<file path="config.mk">
export PLATFORM = asap7
export DESIGN_NAME = lcd_write_arbiter
export DESIGN_NICKNAME = d
export VERILOG_FILES = /design/src/rtl/lcd_pkg.sv /design/src/rtl/lcd_rr_arbiter2.sv /design/src/rtl/lcd_write_arbiter.sv
export SDC_FILE = /design/constraint.sdc
export NUM_CORES = 1
export LEC_CHECK = 0
export BUFFER_PORTS_ARGS = -buffer_cell BUFx4_ASAP7_75t_R
export CELL_PAD_IN_SITES_DETAIL_PLACEMENT = 0
export CELL_PAD_IN_SITES_GLOBAL_PLACEMENT = 1
export CORE_MARGIN = 3
export CORE_UTILIZATION = 45
export CORNER = TC
export DETAILED_ROUTE_END_ITERATION = 8
export GPL_TIMING_DRIVEN = 1
export PLACE_DENSITY = 0.84
export RECOVER_POWER = 100
export SLEW_MARGIN = 20
export SYNTH_ARGS = -nofsm -noshare
export SYNTH_HDL_FRONTEND = slang
export SYNTH_SLANG_ARGS = --single-unit
</file>
<file path="constraint.sdc">
# times in ps, capacitances in fF
create_clock -name Clk50Mhz -period 650 [get_ports Clk50Mhz]
set_input_delay 65 -clock Clk50Mhz [delete_from_list [all_inputs] [get_ports Clk50Mhz]]
set_output_delay 65 -clock Clk50Mhz [all_outputs]
set_load 2 [all_outputs]
</file>
<file path="src/rtl/lcd_pkg.sv">
// Shared constants, FSM state type and command helpers for the character-LCD write arbiter.
package lcd_pkg;

  localparam logic [7:0] LCD_FUNC_SET  = 8'h38;
  localparam logic [7:0] LCD_DISP_ON   = 8'h0C;
  localparam logic [7:0] LCD_ENTRY_INC = 8'h06;
  localparam logic [7:0] LCD_CLEAR     = 8'h01;
  localparam logic [7:0] LCD_LINE1     = 8'h80;
  localparam logic [7:0] LCD_LINE2     = 8'hC0;

  localparam int unsigned InitLen = 4;

  typedef enum logic [2:0] {
    StPwrWait,
    StInitLoad,
    StSetup,
    StEnHi,
    StWait,
    StArb
  } lcd_state_e;

  function automatic logic [7:0] init_rom(input logic [1:0] idx);
    logic [7:0] rom;
    unique case (idx)
      2'd0:    rom = LCD_FUNC_SET;
      2'd1:    rom = LCD_DISP_ON;
      2'd2:    rom = LCD_ENTRY_INC;
      default: rom = LCD_CLEAR;
    endcase
    return rom;
  endfunction

  // Clear (0x01) and return-home (0x02/0x03) need the long execution wait.
  function automatic logic is_long_cmd(input logic rs, input logic [7:0] data);
    return !rs && (data == 8'h01 || data == 8'h02 || data == 8'h03);
  endfunction

endpackage

</file>
<file path="src/rtl/lcd_rr_arbiter2.sv">
// Two-way round-robin arbiter: combinational grant, pointer moves past the winner on advance.
module lcd_rr_arbiter2 (
  input  logic       clk_i,
  input  logic       rst_ni,
  input  logic [1:0] valid_i,
  input  logic       advance_i,
  output logic [1:0] grant_o
);

  logic ptr_q, ptr_d;

  always_comb begin
    grant_o = valid_i;
    if (valid_i == 2'b11) begin
      grant_o = ptr_q ? 2'b10 : 2'b01;
    end
  end

  // Granting requester 0 points at 1 next, and vice versa.
  assign ptr_d = (advance_i && (grant_o != 2'b00)) ? grant_o[0] : ptr_q;

  always_ff @(posedge clk_i or negedge rst_ni) begin
    if (!rst_ni) begin
      ptr_q <= 1'b0;
    end else begin
      ptr_q <= ptr_d;
    end
  end

endmodule

</file>
<file path="src/rtl/lcd_write_arbiter.sv">
// HD44780 bus owner: power-up init sequence, then round-robin sharing between two byte writers
// with all setup/enable/execution timing generated here.
module lcd_write_arbiter
  import lcd_pkg::*;
#(
  parameter int unsigned T_PWR   = 750000,
  parameter int unsigned T_SETUP = 4,
  parameter int unsigned T_EN    = 25,
  parameter int unsigned T_EXEC  = 2000,
  parameter int unsigned T_LONG  = 82000
) (
  input  logic       Clk50Mhz,
  input  logic       RstN,
  input  logic       req0_valid,
  input  logic       req0_rs,
  input  logic [7:0] req0_data,
  output logic       req0_ready,
  input  logic       req1_valid,
  input  logic       req1_rs,
  input  logic [7:0] req1_data,
  output logic       req1_ready,
  output logic       init_done,
  output logic       busy,
  output logic       LCD_EN,
  output logic       LCD_RS,
  output logic [7:0] LCD_DATA
);

  localparam int unsigned TMax = (T_PWR > T_LONG) ? T_PWR : T_LONG;
  localparam int unsigned CntW = $clog2(TMax + 1);

  typedef logic [CntW-1:0] cnt_t;

  localparam cnt_t PwrLast   = cnt_t'(T_PWR - 1);
  localparam cnt_t SetupLast = cnt_t'(T_SETUP - 1);
  localparam cnt_t EnLast    = cnt_t'(T_EN - 1);
  localparam cnt_t ExecLast  = cnt_t'(T_EXEC - 1);
  localparam cnt_t LongLast  = cnt_t'(T_LONG - 1);

  lcd_state_e state_q;
  cnt_t       cnt_q;
  logic [2:0] idx_q;
  logic       en_q;
  logic       rs_q;
  logic [7:0] data_q;
  logic       init_done_q;

  logic       in_arb;
  logic [1:0] grant;

  assign in_arb = (state_q == StArb);

  lcd_rr_arbiter2 u_rr (
    .clk_i     (Clk50Mhz),
    .rst_ni    (RstN),
    .valid_i   ({req1_valid, req0_valid} & {2{in_arb}}),
    .advance_i (in_arb),
    .grant_o   (grant)
  );

  always_ff @(posedge Clk50Mhz or negedge RstN) begin
    if (!RstN) begin
      state_q     <= StPwrWait;
      cnt_q       <= '0;
      idx_q       <= '0;
      en_q        <= 1'b0;
      rs_q        <= 1'b0;
      data_q      <= 8'h00;
      init_done_q <= 1'b0;
    end else begin
      unique case (state_q)
        // Counts up from the reset value of 0 so the power-up wait needs no preload.
        StPwrWait: begin
          if (cnt_q == PwrLast) begin
            cnt_q   <= '0;
            state_q <= StInitLoad;
          end else begin
            cnt_q <= cnt_q + 1'b1;
          end
        end
        StInitLoad: begin
          rs_q    <= 1'b0;
          data_q  <= init_rom(idx_q[1:0]);
          idx_q   <= idx_q + 3'd1;
          cnt_q   <= SetupLast;
          state_q <= StSetup;
        end
        StSetup: begin
          if (cnt_q == '0) begin
            en_q    <= 1'b1;
            cnt_q   <= EnLast;
            state_q <= StEnHi;
          end else begin
            cnt_q <= cnt_q - 1'b1;
          end
        end
        StEnHi: begin
          if (cnt_q == '0) begin
            en_q    <= 1'b0;
            cnt_q   <= is_long_cmd(rs_q, data_q) ? LongLast : ExecLast;
            state_q <= StWait;
          end else begin
            cnt_q <= cnt_q - 1'b1;
          end
        end
        StWait: begin
          if (cnt_q == '0) begin
            if (init_done_q) begin
              state_q <= StArb;
            end else if (idx_q == 3'(InitLen)) begin
              init_done_q <= 1'b1;
              state_q     <= StArb;
            end else begin
              state_q <= StInitLoad;
            end
          end else begin
            cnt_q <= cnt_q - 1'b1;
          end
        end
        StArb: begin
          if (grant != 2'b00) begin
            rs_q    <= grant[1] ? req1_rs : req0_rs;
            data_q  <= grant[1] ? req1_data : req0_data;
            cnt_q   <= SetupLast;
            state_q <= StSetup;
          end
        end
        default: state_q <= StPwrWait;
      endcase
    end
  end

  assign req0_ready = grant[0];
  assign req1_ready = grant[1];
  assign init_done  = init_done_q;
  assign busy       = !in_arb;
  assign LCD_EN     = en_q;
  assign LCD_RS     = rs_q;
  assign LCD_DATA   = data_q;

endmodule

</file>
==> results of run 1 <==
per-layer routing:
metal / vias to the layer above / routed length [microns] / part of all wire (%)
M1: 1350 / - / -
M2: 2015 / 404 / 37
M3: 273 / 506 / 47
M4: 42 / 109 / 10
M5: 0 / 57 / 5.3
M6: 0 / 0 / 0
M7: - / 0 / 0
stage by stage:
stage | area (sq um) | hold WS [ps] | std cells | setup slack [ps]
final | 51.93 | 31.09 | 484 | 181.4
after global routing | 51.93 | 33.74 | 484 | 166.5
after CTS | 52.53 | 20.33 | 484 | 217.0
after detailed placement | 51.92 | 62.59 | 477 | 248.1
after global placement | 51.92 | 62.38 | 477 | 259.5
after floorplan | 48.43 | 43.84 | 392 | 326.7
state kept, by name (all words and copies together), names as in the netlist:
| signal | flops |
|---|---|
| LCD_DATA | 8 |
| idx_q | 3 |
| LCD_EN | 1 |
| init_done | 1 |
| u_rr.ptr_q | 1 |
| cnt_q | 20 |
| LCD_RS | 1 |
| state_q | 3 |
layout by cell type (no fill, tap or decap), types with 2 or more instances in the layout:
cell         synthesis  layout
OAI21x1             10      10
OR2x2                4       4
NAND2x1             11      13
XNOR2x2             16      16
OA22x2               2       2
AO22x2               3       3
AOI21x1              9       9
AO222x2              2       2
OR3x1               12      12
OR4x1                7       7
AND5x1               3       5
AOI22x1              6       6
XNOR2x1              2       2
AO22x1               4       4
AND4x1              11      11
AND3x1              22      22
AOI211x1             3       3
OA211x2              3       3
AO221x1             11      11
BUFx2                8       6
OA21x2              23      23
NOR2x1              14      15
AO32x1               7       7
DFFASRHQNx1         38      38
AO21x1              29      31
INVx1               42      43
BUFx4                0      34
TIEHIx1              1      38
AND2x2              20      20
kinds of logic (layout without fill, tap and decap cells):
family                    count (synthesis)  in the layout  share of synthesized area, %
and+or+nand+nor                         115            115                         24.67
xor gates and xnor gates                 19             19                         6.571
buffers and inverters                    65             85                         8.720
DFF                                      38             38                         30.77
other                                     1             38                       0.09343
AOI/OAI and AO/OA                       117            117                         29.18
worst max-delay path: cells and delay by family, from the launching register on:
kind | cells | cell delay [ps]
AOI/OAI and AO/OA | 3 | 139
and+or+nand+nor | 3 | 202
DFF | 1 | 103
area by class of cell:
type	instances	area, sq um	area share [%]
tie	38	1.662	3.200
tap	72	2.100	4.043
sequential	38	14.41	27.74
timing repair buffer	35	3.543	6.822
clock inverter	1	0.07290	0.1404
clock buffer	6	0.5395	1.039
inverter	43	1.881	3.622
multi-input combinational	251	27.73	53.40
report_power, final:
group	total (W)	internal [W]	switching, W
Clock	0.0000371	0.0000136	0.0000235
Sequential	0.000134	0.0000900	0.0000438
Combinational	0.000228	0.000120	0.000108
final timing paths:
kind,startpoint,to,cells past startpoint
max,cnt_q[0]$_DFFE_PN0P_,cnt_q[13]$_DFFE_PN0P_,6
min,RstN,cnt_q[19]$_DFFE_PN0P_,1
max reg2reg,cnt_q[0]$_DFFE_PN0P_,cnt_q[13]$_DFFE_PN0P_,6
min reg2reg,LCD_DATA[7]$_DFFE_PN0P_,LCD_DATA[7]$_DFFE_PN0P_,1
max in group asynchronous,RstN,LCD_DATA[2]$_DFFE_PN0P_,1
min in group Clk50Mhz,req1_valid,u_rr.ptr_q$_DFFE_PN0P_,3
==> summary.txt, run 1 <==
Setup path
  • CP Capture Type: register
  • CP dominant cell by count: AND5x1
  • Crit path kind: register to register
  • Critical Path AT: 508 ps
  • Startpoint types: register
  • Worst Path Required: 689 ps
  • Max FO, Critical Path: 13
  • Crit-path max cell delay: 103 ps
  • R2R Setup Slk: 181 ps
  • CP cell instances: AND5x1 > AND5x1 > AND2x2 > AO21x1 > AO221x1 > AO22x2
  • Slowest-stage cell, CP: DFFASRHQNx1

Finish
  • Layout net count: 434
  • Util after Layout: 52.63%
  • Antenna Cells: 0
  • Share of cells above drive strength 1: 29.37%
  • P&R area growth vs syn: 10.93%
  • Fill count: 529

Global routing
  • GRT M3 Usage: 8.982%
  • GRT Util Overall: 4.824%
  • Vias in the first global route: 3194
  • GRT busiest layer: M2
  • M4 Usage GRT: 1.497%
  • First-pass GRT wire length: 1663 microns
  • M2 Usage GRT: 11.33%
  • Remaining Overflow, GRT: 0
  • Largest net degree at the start of global routing: 39

Synth
  • Synth Instances: 355
  • Post-synth top flop: DFFASRHQNx1
  • Mean Syn Cell Area: 0.1319 sq um
  • Top cells by area, synth: DFFASRHQNx1 31%, XNOR2x2 5.5%, AO21x1 5.4%
  • Sequential area share after synthesis: 30.77%
  • Top cell type's share of synthesized area: 30.77%
  • Post-synthesis cell area: 46.82 sq um
  • Synth area leader: DFFASRHQNx1
  • Yosys reg bits: 38
  • Post-synth top cells: 42 x INVx1, 38 x DFFASRHQNx1, 29 x AO21x1
  • YS warnings: 1
  • Count leader, synth: INVx1
  • Netlist cell types: 45
  • Asr flop ratio synth: 100.0%

STA
  • Slew Limit Fails: 0
  • Fin Setup TNS: 0 ps
  • Clock Skew: 4.508 ps
  • Final Critical Period: 468.6 ps
  • Worst Max-Slew Pin Slew: 187.1 ps
  • Fin crit share: 72.10%
  • RSZ-0062 raised after global routing: no
  • Final setup vio count: 0
  • Final Hold Vio Count: 0
  • Rel. slew slack: 41.52%
  • Fmax: 2134 MHz

Die
  • Die area: 262.4 sq um
  • Total core area: 98.68 sq um
  • Die width: 16.20 microns
  • FP Rows: 36
  • Initial Utilization: 47.44%
  • I/O pin cnt: 36
  • Die H: 16.20 microns

Clock tree
  • Clock Path Buffers: 2
  • Post-CTS sizing: 0
  • Clk root buf: BUFx2
  • CTS clock-pin slew for the worst setup and hold paths: 37 ps
  • Clock Sinks: 38
  • Inserted Clock Buffers: 5
  • Hold buffer count at CTS: 0
  • Post-CTS Setup Bufs: 0
  • CTS H-tree depth: 2
  • Worst skew pair latency: 55 ps
  • TritonCTS clock tree: done

Run
  • Max Cap Violations: 0

Routing
  • DRC Markers: 0
  • Vias/cell: 7.603
  • Initial DRT Pass Iterations: 4
  • Avg WL per Cell: 2.227 microns
  • DRT iter0 DRCs: 115
  • Number of nets with antenna violations after routing: 0
  • Routed wire length: 1078 microns
  • DR vias: 3680

Power
  • Pleak: 39.84 nW
  • Cell Pwr Density: 7679 nW/um^2
  • Power, Total: 0.0003988 W
  • Worst VDD drop: 2552 uV

Placed design
  • DPL Wire Length: 809 microns
  • Port Buffer Count: 35
  • Gpl congestion: 0.5680

Min path
  • Worst min-delay path class: primary input to asynchronous set/reset pin

Run status
  • Status: complete, no violations
No activity file was read; power rests on OpenSTA's default activity.
==> run 2, diff against run 1 <==
--- a/config.mk
+++ b/config.mk
@@ -5,15 +5,16 @@
 export SDC_FILE = /design/constraint.sdc
 export NUM_CORES = 1
 export LEC_CHECK = 0
+export ABC_AREA = 1
 export BUFFER_PORTS_ARGS = -buffer_cell BUFx4_ASAP7_75t_R
 export CELL_PAD_IN_SITES_DETAIL_PLACEMENT = 0
 export CELL_PAD_IN_SITES_GLOBAL_PLACEMENT = 1
 export CORE_MARGIN = 3
-export CORE_UTILIZATION = 45
+export CORE_UTILIZATION = 43
 export CORNER = TC
 export DETAILED_ROUTE_END_ITERATION = 8
 export GPL_TIMING_DRIVEN = 1
-export PLACE_DENSITY = 0.84
+export PLACE_DENSITY = 0.85
 export RECOVER_POWER = 100
 export SLEW_MARGIN = 20
 export SYNTH_ARGS = -nofsm -noshare
==> constraint.sdc (replaced) <==
# times in ps, capacitances in fF
create_clock -name Clk50Mhz -period 391 [get_ports Clk50Mhz]
set_input_delay 39.1 -clock Clk50Mhz [delete_from_list [all_inputs] [get_ports Clk50Mhz]]
set_output_delay 39.1 -clock Clk50Mhz [all_outputs]
set_load 2 [all_outputs]
==> run 2 against run 1 <==
Routed wire length decreased by 2.3%. Synthesized cell count up 18%. Cell count increased by 20%. Largest cell class unchanged. Combinational power shrank 95%. Register-to-register slack lost 170 ps. Critical endpoint is now cnt_q[10]$_DFFE_PN0P_. Via count down 3.7%. Critical path type unchanged.
==> summary.txt, run 2 <==
Power
  • Worst VDD drop: 1422 uV
  • Comb pwr share: 7.5%
  • Sw Share: 29.91%
  • Psw: 0.00004871 W
  • Pleak: 57.61 nW
  • Cell Pwr Density: 2738 nW/um^2
  • Internal power: 0.0001141 W
  • Clock Power Share: 42.9%
  • Flop pwr share: 49.6%

STA
  • Fin Setup TNS: 0 ps
  • Slew Limit Fails: 0
  • RSZ-0062 raised after global routing: no
  • Fmax: 2642 MHz
  • Clock Skew: 3.775 ps
  • Final setup vio count: 0
  • Setup WS post-layout: 12.53 ps
  • Final Critical Period: 378.5 ps
  • Fin crit share: 96.80%
  • Rel. slew slack: 44.45%
  • Worst Max-Slew Pin Slew: 177.7 ps
  • Final Hold Vio Count: 0

Clock tree
  • Hold buffer count at CTS: 1
  • TritonCTS clock tree: done
  • Post-CTS sizing: 0
  • Worst skew pair latency: 57 ps
  • Post-CTS Setup Bufs: 0
  • Clock Sinks: 38
  • Clock Path Buffers: 2
  • CTS clock-pin slew for the worst setup and hold paths: 25 ps
  • Inserted Clock Buffers: 5
  • CTS H-tree depth: 2
  • Clk root buf: BUFx4

Setup path
  • Reg2reg path depth: 9
  • Worst Path Required: 441 ps
  • Startpoint types: register
  • Critical Path AT: 429 ps
  • Crit path from: cnt_q[1]$_DFFE_PN0P_
  • Worst reg2reg endpoint: cnt_q[10]$_DFFE_PN0P_
  • Max FO, Critical Path: 14
  • FF-to-FF Start: cnt_q[1]$_DFFE_PN0P_
  • CP Capture Type: register
  • CP Capture Point: cnt_q[10]$_DFFE_PN0P_
  • R2R Setup Slk: 13 ps
  • Crit path kind: register to register

Finish
  • Antenna Cells: 0
  • Share of cells above drive strength 1: 26.44%
  • Most frequent cells in the layout: 65 x NAND2x1, 60 x INVx1, 52 x NOR2x1, 40 x AOI21x1, 39 x BUFx4
  • Commonest non-fill, non-tap cell in the layout: NAND2x1
  • Max reg flops: 20
  • Fill count: 661
  • FF+latch area: 14.41 sq um
  • P&R area growth vs syn: 16.28%
  • Top reg by flops: cnt_q
  • Area of the multi-input gates: 32.34 sq um
  • Layout net count: 524

Placed design
  • Gpl congestion: 0.5811
  • DPL Wire Length: 869.9 microns
  • Place WS: 18.97 ps
  • Port Buffer Count: 35

Routing
  • Number of nets with antenna violations after routing: 0
  • Routed wire length: 1053 microns
  • M3 routed WL: 512 microns
  • Avg WL per Cell: 1.812 microns
  • DRC Markers: 0
  • Routed wl M4: 156 microns
  • DRT iter0 DRCs: 95
  • DR vias: 3543
  • Vias/cell: 6.098
  • Initial DRT Pass Iterations: 4
  • WL M2: 365 microns

Die
  • Initial Utilization: 44.75%
  • Die width: 16.91 microns
  • I/O pin cnt: 36
  • Total core area: 114.3 sq um
  • FP Rows: 39
  • Die H: 16.91 microns
  • Die area: 285.8 sq um

Global routing
  • GRT Util Overall: 4.570%
  • First-pass GRT wire length: 1706 microns
  • Vias in the first global route: 3504
  • Largest net degree at the start of global routing: 39
  • Remaining Overflow, GRT: 0

Synth
  • Top cells by area, synth: DFFASRHQNx1 28%, NAND2x1 11%, AOI21x1 9.1%
  • Yosys reg bits: 38
  • Top cell type's share of synthesized area: 28.16%
  • Synth Instances: 419
  • YS warnings: 1
  • Sequential area share after synthesis: 28.16%
  • Post-synthesis cell area: 51.15 sq um
  • Netlist cell types: 35
  • Asr flop ratio synth: 100.0%
  • Count leader, synth: NAND2x1
  • Mean Syn Cell Area: 0.1221 sq um
  • Post-synth top cells: 65 x NAND2x1, 59 x INVx1, 52 x NOR2x1
  • Synth area leader: DFFASRHQNx1
  • Post-synth top flop: DFFASRHQNx1

Run
  • Max Cap Violations: 0

Run status
  • Status: complete, no violations

Min path
  • Worst min-delay path class: primary input to register
run 2: per-stage QoR:
stage / hold slack [ps] / instances / instance area, sq um / power [W] / utilization (%)
after floorplan: 17.94 / 456 / 52.77 / 0.00008739 / -
after global placement: 61.73 / 572 / 58.73 / 0.00009550 / 51.38
after detailed placement: 62.08 / 572 / 58.73 / 0.00009559 / 51.38
after CTS: 8.178 / 581 / 59.54 / 0.0001639 / 52.10
after global routing: 7.713 / 581 / 59.47 / 0.0001683 / 52.03
final: 9.251 / 581 / 59.47 / 0.0001629 / 52.03
run 2: worst min-delay path by stage:
stage | depth (start not counted) | to | slack (ps) | start
after detailed placement | 1 | cnt_q[18]$_DFFE_PN0P_ | 62 | RstN
after global placement | 1 | cnt_q[18]$_DFFE_PN0P_ | 62 | RstN
final | 3 | LCD_DATA[0]$_DFFE_PN0P_ | 9 | req1_data[0]
after CTS | 3 | LCD_DATA[0]$_DFFE_PN0P_ | 8 | req1_data[0]
after floorplan | 0 | LCD_DATA[0]$_DFFE_PN0P_ | 18 | RstN
after global routing | 3 | LCD_DATA[0]$_DFFE_PN0P_ | 8 | req1_data[0]
run 2: final cells by class:
cell class                      count  share of cell area (%)
Tie cell                           38                   2.795
Inverter                           62                   4.658
Tap cell                           78                   3.824
Timing Repair Buffer               54                   8.875
Clock buffer                        6                  0.9806
Multi-Input combinational cell    303                   54.38
Clock inverter                      2                  0.2697
Sequential cell                    38                   24.22
run 2: cell families (layout without fill, tap and decap cells):
group                     count (synthesis)  in the layout  synth area share (%)
AOI/OAI and AO/OA                       100            100                 22.49
and+or+nand+nor                         184            184                 34.78
other                                     1             38               0.08552
buffers and inverters                    77            124                 8.523
DFF                                      38             38                 28.16
xor gates and xnor gates                 19             19                 5.958
run 2: metal layers:
metal | global-route usage (%) | up-vias | part of all wire [%]
M1 | - | 1457 | -
M2 | 8.899 | 1920 | 35
M3 | 9.132 | 143 | 49
M4 | 3.451 | 23 | 15
M5 | 0.7788 | 0 | 1.7
M6 | 0 | 0 | 0
M7 | 0 | - | 0
run 2: critical path, cell delays in order (launching register included):
cell and delay (ps):
DFFASRHQNx1 83, NAND2x2 29, NOR2x2 26, NAND2x2 32
NOR2x2 29, NAND2x2 26, OAI21x1 44, BUFx6f 42
AOI21x1 35, AOI21x1 18
run 2: power groups by stage:
stage	Clock [W]	Combinational (W)	Sequential, W
3_5_place_dp	0	0.0000122	0.0000834
4_1_cts	0.0000708	0.0000123	0.0000808
2_1_floorplan	0	0.00000394	0.0000834
3_3_place_gp	0	0.0000121	0.0000834
6_report	0.0000698	0.0000122	0.0000808
5_1_grt	0.0000744	0.0000132	0.0000808
